===== config.mk =====
export PLATFORM = ihp-sg13g2
export DESIGN_NAME = tx_link_ctrl
export DESIGN_NICKNAME = d
export VERILOG_FILES = /design/src/rtl/jesd_tx_pkg.sv /design/src/rtl/lmfc_counter.sv /design/src/rtl/tx_link_ctrl.sv
export SDC_FILE = /design/constraint.sdc
export NUM_CORES = 1
export LEC_CHECK = 0
export BUFFER_PORTS_ARGS = -buffer_cell sg13g2_buf_2
export CORE_ASPECT_RATIO = 2
export CORE_MARGIN = 24
export CORE_UTILIZATION = 50
export CTS_BUF_LIST = sg13g2_buf_4 sg13g2_buf_8
export CTS_CLUSTER_SIZE = 8
export DETAILED_ROUTE_END_ITERATION = 6
export PLACE_DENSITY = 0.77
export SYNTH_ARGS = -nofsm -noshare
export SYNTH_HDL_FRONTEND = slang
export SYNTH_SLANG_ARGS = --single-unit

===== constraint.sdc =====
create_clock -name clk -period 3.22 [get_ports clk]
set_clock_uncertainty 0.05 [all_clocks]
set_input_delay 0.483 -clock clk [delete_from_list [all_inputs] [get_ports clk]]
set_output_delay 0.483 -clock clk [all_outputs]
set_load 0.02 [all_outputs]

===== src/rtl/jesd_tx_pkg.sv =====
// Shared definitions for the JESD204 transmit link controller: FSM encoding,
// lane-mux codes and the SYNC~ resynchronisation threshold.
package jesd_tx_pkg;

    typedef enum logic [2:0] {
        ST_IDLE      = 3'd0,
        ST_CGS       = 3'd1,
        ST_WAIT_LMFC = 3'd2,
        ST_ILA       = 3'd3,
        ST_DATA      = 3'd4
    } link_state_e;

    localparam logic [1:0] LANE_CGS  = 2'b00;
    localparam logic [1:0] LANE_ILA  = 2'b01;
    localparam logic [1:0] LANE_DATA = 2'b10;

    localparam int unsigned RESYNC_FRAMES = 5;
    localparam int unsigned RESYNC_OCTETS = 9;

    // SYNC~ low for this many octets means resync; anything shorter is an error report.
    function automatic logic [10:0] resync_threshold(input logic [7:0] f);
        return 11'(RESYNC_FRAMES) * ({3'b000, f} + 11'd1) + 11'(RESYNC_OCTETS);
    endfunction

endpackage


===== src/rtl/lmfc_counter.sv =====
// Free-running octet/frame counters defining the local multiframe clock.
module lmfc_counter (
    input  logic       clk,
    input  logic       rst_n,
    input  logic [7:0] i_F,
    input  logic [4:0] i_K,
    output logic [7:0] o_octet_cnt,
    output logic [4:0] o_frame_cnt,
    output logic       o_lmfc
);

    logic [7:0] octet_q, octet_d;
    logic [4:0] frame_q, frame_d;
    logic       octet_wrap;

    // Wrap on >= so a run-time shrink of F or K cannot leave a counter stranded above its limit.
    always_comb begin
        octet_wrap = (octet_q >= i_F);
        octet_d    = octet_wrap ? 8'd0 : octet_q + 8'd1;
        frame_d    = frame_q;
        if (octet_wrap) begin
            frame_d = (frame_q >= i_K) ? 5'd0 : frame_q + 5'd1;
        end
    end

    always_ff @(posedge clk or negedge rst_n) begin
        if (!rst_n) begin
            octet_q <= 8'd0;
            frame_q <= 5'd0;
        end else begin
            octet_q <= octet_d;
            frame_q <= frame_d;
        end
    end

    assign o_octet_cnt = octet_q;
    assign o_frame_cnt = frame_q;
    assign o_lmfc      = (octet_q == 8'd0) && (frame_q == 5'd0);

endmodule


===== src/rtl/tx_link_ctrl.sv =====
// JESD204 transmit link FSM: CGS -> LMFC-aligned ILA -> DATA, with SYNC~
// monitoring for resync requests and error reports while in DATA.
module tx_link_ctrl
    import jesd_tx_pkg::*;
(
    input  logic       clk,
    input  logic       rst_n,
    input  logic       i_link_en,
    input  logic       i_sync_n,
    input  logic [7:0] i_F,
    input  logic [4:0] i_K,
    input  logic       i_seq_end,
    output logic       o_seq_start,
    output logic [4:0] o_no_frame_de_assertion,
    output logic [1:0] o_state,
    output logic       o_link_up,
    output logic       o_lmfc,
    output logic       o_sync_req,
    output logic       o_err_report
);

    link_state_e state_q, state_d;
    logic        seen_low_q, seen_low_d;
    logic        sync_prev_q;
    logic [10:0] low_cnt_q, low_cnt_d;
    logic [4:0]  nfda_q, nfda_d;
    logic [7:0]  octet_cnt;
    logic [4:0]  frame_cnt;
    logic [10:0] low_plus;
    logic [10:0] threshold;

    lmfc_counter u_lmfc (
        .clk         (clk),
        .rst_n       (rst_n),
        .i_F         (i_F),
        .i_K         (i_K),
        .o_octet_cnt (octet_cnt),
        .o_frame_cnt (frame_cnt),
        .o_lmfc      (o_lmfc)
    );

    assign threshold = resync_threshold(i_F);
    assign low_plus  = (low_cnt_q == 11'h7FF) ? low_cnt_q : low_cnt_q + 11'd1;

    // Pulses are decided in the same cycle as the transition that causes them,
    // so the state change guarantees they never last two cycles.
    always_comb begin
        state_d      = state_q;
        seen_low_d   = seen_low_q;
        low_cnt_d    = low_cnt_q;
        nfda_d       = nfda_q;
        o_seq_start  = 1'b0;
        o_sync_req   = 1'b0;
        o_err_report = 1'b0;
        if (!i_link_en) begin
            state_d    = ST_IDLE;
            seen_low_d = 1'b0;
            low_cnt_d  = 11'd0;
        end else begin
            case (state_q)
                ST_IDLE: state_d = ST_CGS;
                ST_CGS: begin
                    if (!i_sync_n) begin
                        seen_low_d = 1'b1;
                    end else if (!sync_prev_q && seen_low_q) begin
                        nfda_d     = frame_cnt;
                        seen_low_d = 1'b0;
                        state_d    = ST_WAIT_LMFC;
                    end
                end
                ST_WAIT_LMFC: begin
                    if (!i_sync_n) begin
                        state_d    = ST_CGS;
                        seen_low_d = 1'b1;
                    end else if (octet_cnt == i_F && frame_cnt == i_K) begin
                        o_seq_start = 1'b1;
                        state_d     = ST_ILA;
                    end
                end
                ST_ILA: begin
                    low_cnt_d = 11'd0;
                    if (!i_sync_n) begin
                        state_d    = ST_CGS;
                        seen_low_d = 1'b1;
                    end else if (i_seq_end) begin
                        state_d = ST_DATA;
                    end
                end
                ST_DATA: begin
                    if (!i_sync_n) begin
                        low_cnt_d = low_plus;
                        if (low_plus >= threshold) begin
                            o_sync_req = 1'b1;
                            state_d    = ST_CGS;
                            seen_low_d = 1'b1;
                            low_cnt_d  = 11'd0;
                        end
                    end else begin
                        o_err_report = (low_cnt_q != 11'd0) && (low_cnt_q < threshold);
                        low_cnt_d    = 11'd0;
                    end
                end
                default: state_d = ST_IDLE;
            endcase
        end
    end

    always_ff @(posedge clk or negedge rst_n) begin
        if (!rst_n) begin
            state_q     <= ST_IDLE;
            seen_low_q  <= 1'b0;
            sync_prev_q <= 1'b1;
            low_cnt_q   <= 11'd0;
            nfda_q      <= 5'd0;
        end else begin
            state_q     <= state_d;
            seen_low_q  <= seen_low_d;
            sync_prev_q <= i_sync_n;
            low_cnt_q   <= low_cnt_d;
            nfda_q      <= nfda_d;
        end
    end

    always_comb begin
        case (state_q)
            ST_ILA:  o_state = LANE_ILA;
            ST_DATA: o_state = LANE_DATA;
            default: o_state = LANE_CGS;
        endcase
    end

    assign o_link_up               = (state_q == ST_DATA);
    assign o_no_frame_de_assertion = nfda_q;

endmodule


==> flow_summary.ini, run 1 <==
[outcome]
status = complete, no violations

[layout]
diodes = 0
mostFrequentLayoutCell = nand2_1
fin_area_mm2 = 0.00682
syn_to_final_growth_pct = 5.94
post-route-util_pct = 54.9
final_layout_size_suffix_gt1_share_pct = 8.01
fillers = 720
final_cell_mix = 49 x nand2_1, 45 x buf_1, 43 x o21ai_1
nets = 576

[die]
die_w_um = 128
start_util_pct = 51.8
nWellTaps = 0
pin_count = 30
fp.coreArea_mm2 = 0.0124
rows = 41
die_area_mm2 = 0.0267
die_h_um = 209

[routing]
drc = 0
dr_wl_metal4_mm = 1.06
wl_metal3_mm = 4.68
drtIter0Drc = 386
wl_metal2_mm = 7.45
wl_per_cell_um = 23.5
ant_nets = 0
routed_via_density = 6.84
dr_total_vias = 3845
firstDrtPassIters = 4
finalWirelength_mm = 13.2

[grt]
grt_pass1_wl_mm = 21.2
grt-ovfl-total = 0
grt.total_usage_pct = 6.94
grt_pass1_vias = 3487
antenna_found_initial = 0
grt_max_degree = 9

[synth]
synth_nets = 540
synthDistinctLibCells = 33
synth_top_cell_by_area = dfrbpq_1
ys_seq_elements = 34
synth_area_per_cell_um2 = 12.3
synthTopCellsByArea = dfrbpq_1 26%, o21ai_1 6.1%, nand2_1 5.5%
yosys_warnings = 1
synthCells = 522
syn_area_mm2 = 0.00644
ys.flop_type = dfrbpq_1
seq_area_frac_synth_pct = 25.9
yosysTopAreaCellShare_pct = 25.9

[cts]
clk_path_buf_depth = 2
htree_num_levels = 3
clk_pin_slew_ns = 0.03
clk_latency_ns = 0.17
cts.sinks = 34
numCtsBuffers = 9
cts-root-buf = buf_8
cts_tree = built

[critical_path]
cp_common_cell = a221oi_1
worst_ep_required_time_ns = 2.69
crit_chain = buf_2, buf_1, or2_1, a221oi_1, a221oi_1, xnor2_1, mux2_1, nand3_1, a221oi_1, a221oi_1, o21ai_1, and2_1, buf_2
endpoint_kind = primary output
cp_data_arrival_time_ns = 2.48
critPathKind = in -> out
critPathLaunchType = primary input
slowest_delay_ns = 0.29
cp_max_fo = 8
slowest_stage = xnor2_1

[place]
place_area_mm2 = 0.00656
port-buffer-count = 29
place.gp.congestion = 0.494
dp_slack_ns = 0.0658
dp.final_hpwl_mm = 10.8

[hold_path]
hold_class = reg -> reg

[timing]
hold_violations = 0
finalSetupTns_ns = 0
rsz0062_at_grt = false
slew_viol_final = 0
max_freq_ghz = 0.331
finalCritPeriodShare_pct = 93.7
period_minus_slack_ns = 3.02
maxSlewHeadroom_pct = 81.0
setup_viol = 0
fin_ws_ns = 0.203
tightest_slew_ns = 0.477
drv_fanout = 0

[power]
seqPwrFrac_pct = 52.0
switchingPower_w = 0.000431
cellPowerDensity_mw_per_mm2 = 225
pwr-share-comb_pct = 26.2
irDropWorstVdd_uv = 2210
power.total_w = 0.00153
intPower_w = 0.00110
clkPwrFrac_pct = 21.8
swShare_pct = 28.1
p_leak_nw = 378

[run]
cap_violations = 0
==> cells by family after synthesis <==
kind of cell           share of synthesized area, %
flip-flops                                     25.9
AO/OA/AOI/OAI                                  19.0
XOR/XNOR                                       7.44
multiplexers                                   2.25
AND/OR/NAND/NOR                                35.5
buffers and inverters                          9.92
==> path summary, 6_finish.rpt <==
| kind | slack, ns | startpoint | depth (start not counted) | end |
|---|---|---|---|---|
| max reg2reg | 0.48 | low_cnt_q[2] | 15 | low_cnt_q[10] |
| min | 0.26 | o_no_frame_de_assertion[4] | 1 | o_no_frame_de_assertion[4] |
| max in group asynchronous | 2.07 | rst_n | 3 | u_lmfc.o_octet_cnt[3] |
| min reg2reg | 0.26 | o_no_frame_de_assertion[4] | 1 | o_no_frame_de_assertion[4] |
| min in group asynchronous | 0.52 | rst_n | 1 | state_q[2] |
| max | 0.20 | i_F[1] | 13 | o_sync_req |
==> layer usage <==
layer   up-vias  part of all wire (%)  global-route usage, %
Metal5        -                     0                      0
Metal2     1757                    56                   20.6
Metal3      172                    35                   8.34
Metal4        0                   8.0                  0.333
Metal1     1916                     -                      -
==> stage by stage <==
stage / instances / hold slack, ns
6_report: 562 / 0.263
5_1_grt: 562 / 0.274
4_1_cts: 560 / 0.268
3_5_place_dp: 545 / 0.261
3_3_place_gp: 545 / 0.259
2_1_floorplan: 522 / 0.240
==> state kept, by name, indices dropped and copies added (netlist names) <==
name / flops
state_q: 3
o_no_frame_de_assertion: 5
u_lmfc.o_frame_cnt: 5
sync_prev_q: 1
u_lmfc.o_octet_cnt: 8
low_cnt_q: 11
seen_low_q: 1
==> repair_timing <==
| item | in CTS | in global routing |
|---|---|---|
| setup endpoints to repair | 0 | 7 |
| hold buffers | 0 | 0 |
| setup buffers | 0 | 2 |
| resized for setup | 0 | 2 |
==> critical path, delay by kind of cell <==
| kind | cells | cell delay, ns |
|---|---|---|
| multiplexers | 1 | 0.17 |
| buffers and inverters | 3 | 0.40 |
| AND/OR/NAND/NOR | 3 | 0.38 |
| AO/OA/AOI/OAI | 5 | 0.77 |
| XOR/XNOR | 1 | 0.29 |
==> final cells by class <==
type | instances | area, µm² | area share [%]
inverter | 31 | 169 | 2.47
clock inverter | 6 | 32.7 | 0.479
multi-input combinational | 406 | 4140 | 60.6
timing repair buffer | 76 | 608 | 8.91
sequential | 34 | 1670 | 24.4
clock buffer | 9 | 212 | 3.11
==> power groups by stage <==
| stage | Sequential [W] | Clock, W | Combinational [W] |
|---|---|---|---|
| final | 0.000797 | 0.000334 | 0.000401 |
| after global routing | 0.000807 | 0.000358 | 0.000441 |
| after CTS | 0.000798 | 0.000338 | 0.000399 |
| after detailed placement | 0.000802 | 0 | 0.000396 |
| after global placement | 0.000799 | 0 | 0.000383 |
| after floorplan | 0.000744 | 0 | 0.000362 |
==> synthesized netlist by cell type, drive strengths merged, types with 10 or more instances <==
cell     n
and2    17
or3     10
nor4    10
dfrbpq  34
a221oi  22
nand2b  18
nor3    23
buf     51
a22oi   10
nand3   31
nor2b   16
xnor2   21
o21ai   43
inv     31
xor2    12
a21oi   35
nor2    39
nand2   49
Power figures use the tool's default switching activity.
==> run 2: changes to the inputs <==
--- a/config.mk
+++ b/config.mk
@@ -5,6 +5,7 @@
 export SDC_FILE = /design/constraint.sdc
 export NUM_CORES = 1
 export LEC_CHECK = 0
+export ABC_AREA = 1
 export BUFFER_PORTS_ARGS = -buffer_cell sg13g2_buf_2
 export CORE_ASPECT_RATIO = 2
 export CORE_MARGIN = 24
@@ -12,7 +13,7 @@
 export CTS_BUF_LIST = sg13g2_buf_4 sg13g2_buf_8
 export CTS_CLUSTER_SIZE = 8
 export DETAILED_ROUTE_END_ITERATION = 6
-export PLACE_DENSITY = 0.77
+export PLACE_DENSITY = 0.78
 export SYNTH_ARGS = -nofsm -noshare
 export SYNTH_HDL_FRONTEND = slang
 export SYNTH_SLANG_ARGS = --single-unit
==> flow_summary.ini, run 2 <==
[outcome]
status = complete, no violations

[synth]
synth_nets = 481
syn_area_mm2 = 0.00525
yosys_warnings = 1
seq_area_frac_synth_pct = 31.8
synthTopCellsByCount = 100 x nand2_1, 79 x inv_1, 58 x nor2_1
synthDistinctLibCells = 28
synth.most_common_cell = nand2_1
synthTopCellsByArea = dfrbpq_1 32%, nand2_1 14%, inv_1 8.2%
synth_top_cell_by_area = dfrbpq_1
ys_seq_elements = 34
yosysTopAreaCellShare_pct = 31.8
synth_area_per_cell_um2 = 11.3
synthCells = 463
ys.flop_type = dfrbpq_1

[timing]
slew_viol_final = 0
setup_viol = 0
drv_fanout = 0
whs_ns = 0.241
hold_violations = 0
max_freq_ghz = 0.329
maxSlewHeadroom_pct = 84.0
finalSetupTns_ns = 0
tightest_slew_ns = 0.401
rsz0062_at_grt = false
finalCritPeriodShare_pct = 94.5
period_minus_slack_ns = 3.04

[routing]
firstDrtPassIters = 4
routed_via_density = 5.90
wl_per_cell_um = 20.2
drtIter0Drc = 277
ant_nets = 0
drc = 0
dr_total_vias = 3161
finalWirelength_mm = 10.8

[die]
nWellTaps = 0
rows = 37
pin_count = 30
fp.coreArea_mm2 = 0.0101
die_h_um = 193
die_w_um = 120
die_area_mm2 = 0.0232
start_util_pct = 52.1

[cts]
clk_latency_ns = 0.17
hold_buffers = 0
cts.sinks = 34
clk_path_buf_depth = 2
clk_pin_slew_ns = 0.03
htree_num_levels = 3
cts-root-buf = buf_8
numCtsBuffers = 9
cts_tree = built

[grt]
grt.total_usage_pct = 6.65
grt_max_degree = 9
grt_pass1_vias = 2818
antenna_found_initial = 0
grt-ovfl-total = 0
grt_pass1_wl_mm = 17.1

[layout]
fillers = 586
largest_reg_flops = 11
final_layout_size_suffix_gt1_share_pct = 16.4
nets = 550
post-route-util_pct = 59.6
mostFrequentLayoutCell = nand2_1
max_flop_register = low_cnt_q
diodes = 0
final_cell_mix = 96 x nand2_1, 84 x inv_1, 55 x nor2_1
syn_to_final_growth_pct = 14.4

[critical_path]
critPathKind = in -> out
cp_data_arrival_time_ns = 2.51
reg2reg_depth = 26
endpoint_kind = primary output
worst_ep_required_time_ns = 2.69
critPathLaunchType = primary input
crit_start = i_F[2]
r2r-start = low_cnt_q[0]
cp_max_fo = 7

[power]
irDropWorstVdd_uv = 2890
cellPowerDensity_mw_per_mm2 = 259
p_leak_nw = 281

[run]
cap_violations = 0

[hold_path]
whs_path_depth = 2
hp-start = o_no_frame_de_assertion[0]
hold_class = reg -> reg

[place]
port-buffer-count = 29
place.gp.congestion = 0.499
dp.final_hpwl_mm = 8.86
[run 2: layout make-up]
| class | count | area [µm²] | area share, % |
|---|---|---|---|
| Timing Repair Buffer | 64 | 577 | 9.62 |
| Sequential cell | 34 | 1670 | 27.8 |
| Multi-Input combinational cell | 343 | 3070 | 51.1 |
| Clock buffer | 9 | 212 | 3.54 |
| Inverter | 80 | 443 | 7.38 |
| Clock inverter | 6 | 32.7 | 0.544 |
[run 2: power breakdown]
part / internal [W] / switching (W)
combinational: 0.000161 / 0.000262
clock: 0.000210 / 0.000126
sequential: 0.000727 / 0.0000636
[run 2: cell families (layout without fill, tap and decap cells)]
logic type	after synthesis	in the layout	synth area share [%]
buffers and inverters	86	159	10.6
and+or+nand+nor	268	268	42.9
DFF	34	34	31.8
xor gates and xnor gates	11	11	3.04
AOI/OAI and AO/OA	64	64	11.8
[run 2: what timing repair did]
| action | CTS | global route |
|---|---|---|
| setup endpoints to repair | 0 | 2 |
| resized for setup | 0 | 19 |
| setup buffers | 0 | 26 |
[run 2: worst paths after layout]
kind / endpoint / slack, ns
max reg2reg: state_q[1] / 0.77
min in group asynchronous: o_no_frame_de_assertion[0] / 0.48
max: o_sync_req / 0.18
max in group asynchronous: u_lmfc.o_octet_cnt[3] / 2.11
min: o_no_frame_de_assertion[0] / 0.24
min reg2reg: o_no_frame_de_assertion[0] / 0.24
[run 2: metal layers]
metal   up-vias  GRT usage (%)  wire length (µm)
Metal3      126           7.42              3440
Metal2     1386           20.4              6560
Metal4        2          0.327               842
Metal1     1647              -                 -
Metal5        -              0                 1
[run 2: metrics by stage]
step	instance area, µm²	setup slack (ns)	total power (W)	cells
final	6000	0.177	0.00155	536
after global routing	6000	0.00702	0.00164	536
after CTS	5700	0.0488	0.00154	510
after detailed placement	5460	0.0923	0.00120	495
after global placement	5460	0.167	0.00119	495
after floorplan	5250	0.481	0.00108	463
[run 2: worst max-delay path, cell delays in order]
cell	delay, ns
buf_4	0.08
nor2b_2	0.14
nand3_1	0.10
buf_4	0.10
nand2_2	0.04
nand2_2	0.06
nand2_2	0.04
nand3_1	0.14
nand2_2	0.06
xnor2_1	0.17
nand2_2	0.08
nand2_2	0.04
buf_1	0.06
nand2_1	0.05
nand2_1	0.04
nand2_1	0.08
xnor2_1	0.12
nor2b_1	0.12
nand3_1	0.10
nand2_1	0.07
nand2_2	0.07
nand2_2	0.06
inv_4	0.05
nor2b_1	0.06
buf_2	0.11
==> run 3: changes to the inputs <==
--- a/config.mk
+++ b/config.mk
@@ -13,6 +13,7 @@
 export CTS_BUF_LIST = sg13g2_buf_4 sg13g2_buf_8
 export CTS_CLUSTER_SIZE = 8
 export DETAILED_ROUTE_END_ITERATION = 6
+export MAX_ROUTING_LAYER = Metal4
 export PLACE_DENSITY = 0.78
 export SYNTH_ARGS = -nofsm -noshare
 export SYNTH_HDL_FRONTEND = slang
==> flow_summary.ini, run 3 (synthesis results as in run 2) <==
[outcome]
status = complete, no violations

[grt]
grt_pass1_wl_mm = 17.2
grt_pass1_vias = 2828
grt.total_usage_pct = 9.20
grt-ovfl-total = 0
grt_max_degree = 9
antenna_found_initial = 0

[die]
pin_count = 30
die_w_um = 120
start_util_pct = 52.1
die_h_um = 193
fp.coreArea_mm2 = 0.0101
die_area_mm2 = 0.0232
nWellTaps = 0
rows = 37

[timing]
fin_ws_ns = 0.171
max_freq_ghz = 0.328
maxSlewHeadroom_pct = 84.1
setup_viol = 0
slew_viol_final = 0
rsz0062_at_grt = false
hold_violations = 0
finalSetupTns_ns = 0
drv_fanout = 0
tightest_slew_ns = 0.400
finalCritPeriodShare_pct = 94.7
period_minus_slack_ns = 3.05

[place]
dp_slack_ns = 0.0923
dp.final_hpwl_mm = 8.86
port-buffer-count = 29
place.gp.congestion = 0.611
place_inst = 495

[routing]
firstDrtPassIters = 4
dr_wl_metal4_um = 857
wl_per_cell_um = 20.2
drtIter0Drc = 288
finalWirelength_mm = 10.8
ant_nets = 0
dr_total_vias = 3163
drc = 0
wl_metal3_mm = 3.42
routed_via_density = 5.90
wl_metal2_mm = 6.56

[layout]
largest_reg_flops = 11
mostFrequentLayoutCell = nand2_1
fillers = 587
syn_to_final_growth_pct = 14.4
final_cell_mix = 96 x nand2_1, 84 x inv_1, 55 x nor2_1
nets = 550
post_layout_nonfiller_instances = 536
max_flop_register = low_cnt_q
diodes = 0
post-route-util_pct = 59.6
final_layout_size_suffix_gt1_share_pct = 16.4

[critical_path]
cp_common_cell = nand2_2
critPathKind = in -> out
worst_ep_required_time_ns = 2.69
crit_family = simple AND/OR/NAND/NOR gates
slowest_delay_ns = 0.18
cp_data_arrival_time_ns = 2.52
slowest_stage = xnor2_1
endpoint_kind = primary output
cp_max_fo = 7
critPathLaunchType = primary input
crit_buf_inv = 5

[power]
switchingPower_w = 0.000452
p_leak_nw = 281
cellPowerDensity_mw_per_mm2 = 259
pwr-share-comb_pct = 27.3
intPower_w = 0.00110
irDropWorstVdd_uv = 3070
swShare_pct = 29.1
seqPwrFrac_pct = 51.0
clkPwrFrac_pct = 21.7

[cts]
clk_pin_slew_ns = 0.03
hold_buffers = 0
numCtsBuffers = 9
cts_tree = built
htree_num_levels = 3
clk_path_buf_depth = 2
cts-root-buf = buf_8
clk_latency_ns = 0.17
cts.sinks = 34

[hold_path]
hold_class = reg -> reg

[run]
cap_violations = 0
run 3: cell counts in the layout (fill, tap and decap cells not counted):
Identical to the previous run, type by type.
run 3: final timing paths:
kind | cells after the start | to | start | slack, ns
setup / recovery | 25 | o_sync_req | i_F[2] | 0.17
hold / removal | 2 | o_no_frame_de_assertion[4] | o_no_frame_de_assertion[4] | 0.24
setup reg to reg | 26 | state_q[0] | low_cnt_q[0] | 0.77
hold reg to reg | 2 | o_no_frame_de_assertion[4] | o_no_frame_de_assertion[4] | 0.24
max in group asynchronous | 3 | u_lmfc.o_octet_cnt[5] | rst_n | 2.11
min in group asynchronous | 1 | o_no_frame_de_assertion[0] | rst_n | 0.48
run 3: worst reg2reg max path, stage by stage (launching register included):
cell      delay, ns
dfrbpq_2       0.21
nand2_1        0.09
nor2_2         0.07
inv_1          0.06
nor2_2         0.09
nand2_2        0.06
nor2_2         0.09
nand2_2        0.07
nor2_2         0.10
nand2_2        0.09
nor2_2         0.08
nand2_2        0.12
buf_2          0.12
o21ai_1        0.08
nor2_1         0.07
a21oi_1        0.07
nand2_1        0.06
nor2_1         0.08
o21ai_1        0.06
nand2_1        0.05
nand3_1        0.08
nand2_1        0.07
nand2_2        0.07
nand3_1        0.13
nand2_2        0.09
nand2_1        0.06
nand2_2        0.04
run 3: repair_timing:
item                                    in CTS  in global routing
hold endpoints to repair                     0                  0
endpoints found under the setup margin       0                  2
resized for setup                            0                 19
setup buffers                                0                 26
run 3: power groups by stage:
stage | combinational [W] | clock [W] | sequential [W]
after floorplan | 0.000293 | 0 | 0.000789
after global placement | 0.000395 | 0 | 0.000793
after detailed placement | 0.000409 | 0 | 0.000795
after CTS | 0.000410 | 0.000343 | 0.000791
after global routing | 0.000480 | 0.000361 | 0.000800
final | 0.000424 | 0.000336 | 0.000791
run 3: per-stage QoR:
stage / instance area (µm²) / hold slack, ns / power [W]
2_1_floorplan: 5250 / 0.215 / 0.00108
3_3_place_gp: 5460 / 0.230 / 0.00119
3_5_place_dp: 5460 / 0.233 / 0.00120
4_1_cts: 5700 / 0.242 / 0.00154
5_1_grt: 6000 / 0.246 / 0.00164
6_report: 6000 / 0.241 / 0.00155
run 3: layer usage:
layer   global-route usage, %  part of all wire, %  vias up
Metal1                      -                    -     1646
Metal2                   20.5                   61     1395
Metal3                   7.34                   32      122
Metal4                  0.327                  7.9        0
Metal5                      -                    0        -
run 3: layout make-up:
class | instances | area [µm²] | area share (%)
multi-input combinational | 343 | 3070 | 51.1
sequential | 34 | 1670 | 27.8
timing repair buffer | 64 | 577 | 9.62
inverter | 80 | 443 | 7.38
clock buffer | 9 | 212 | 3.54
clock inverter | 6 | 32.7 | 0.544
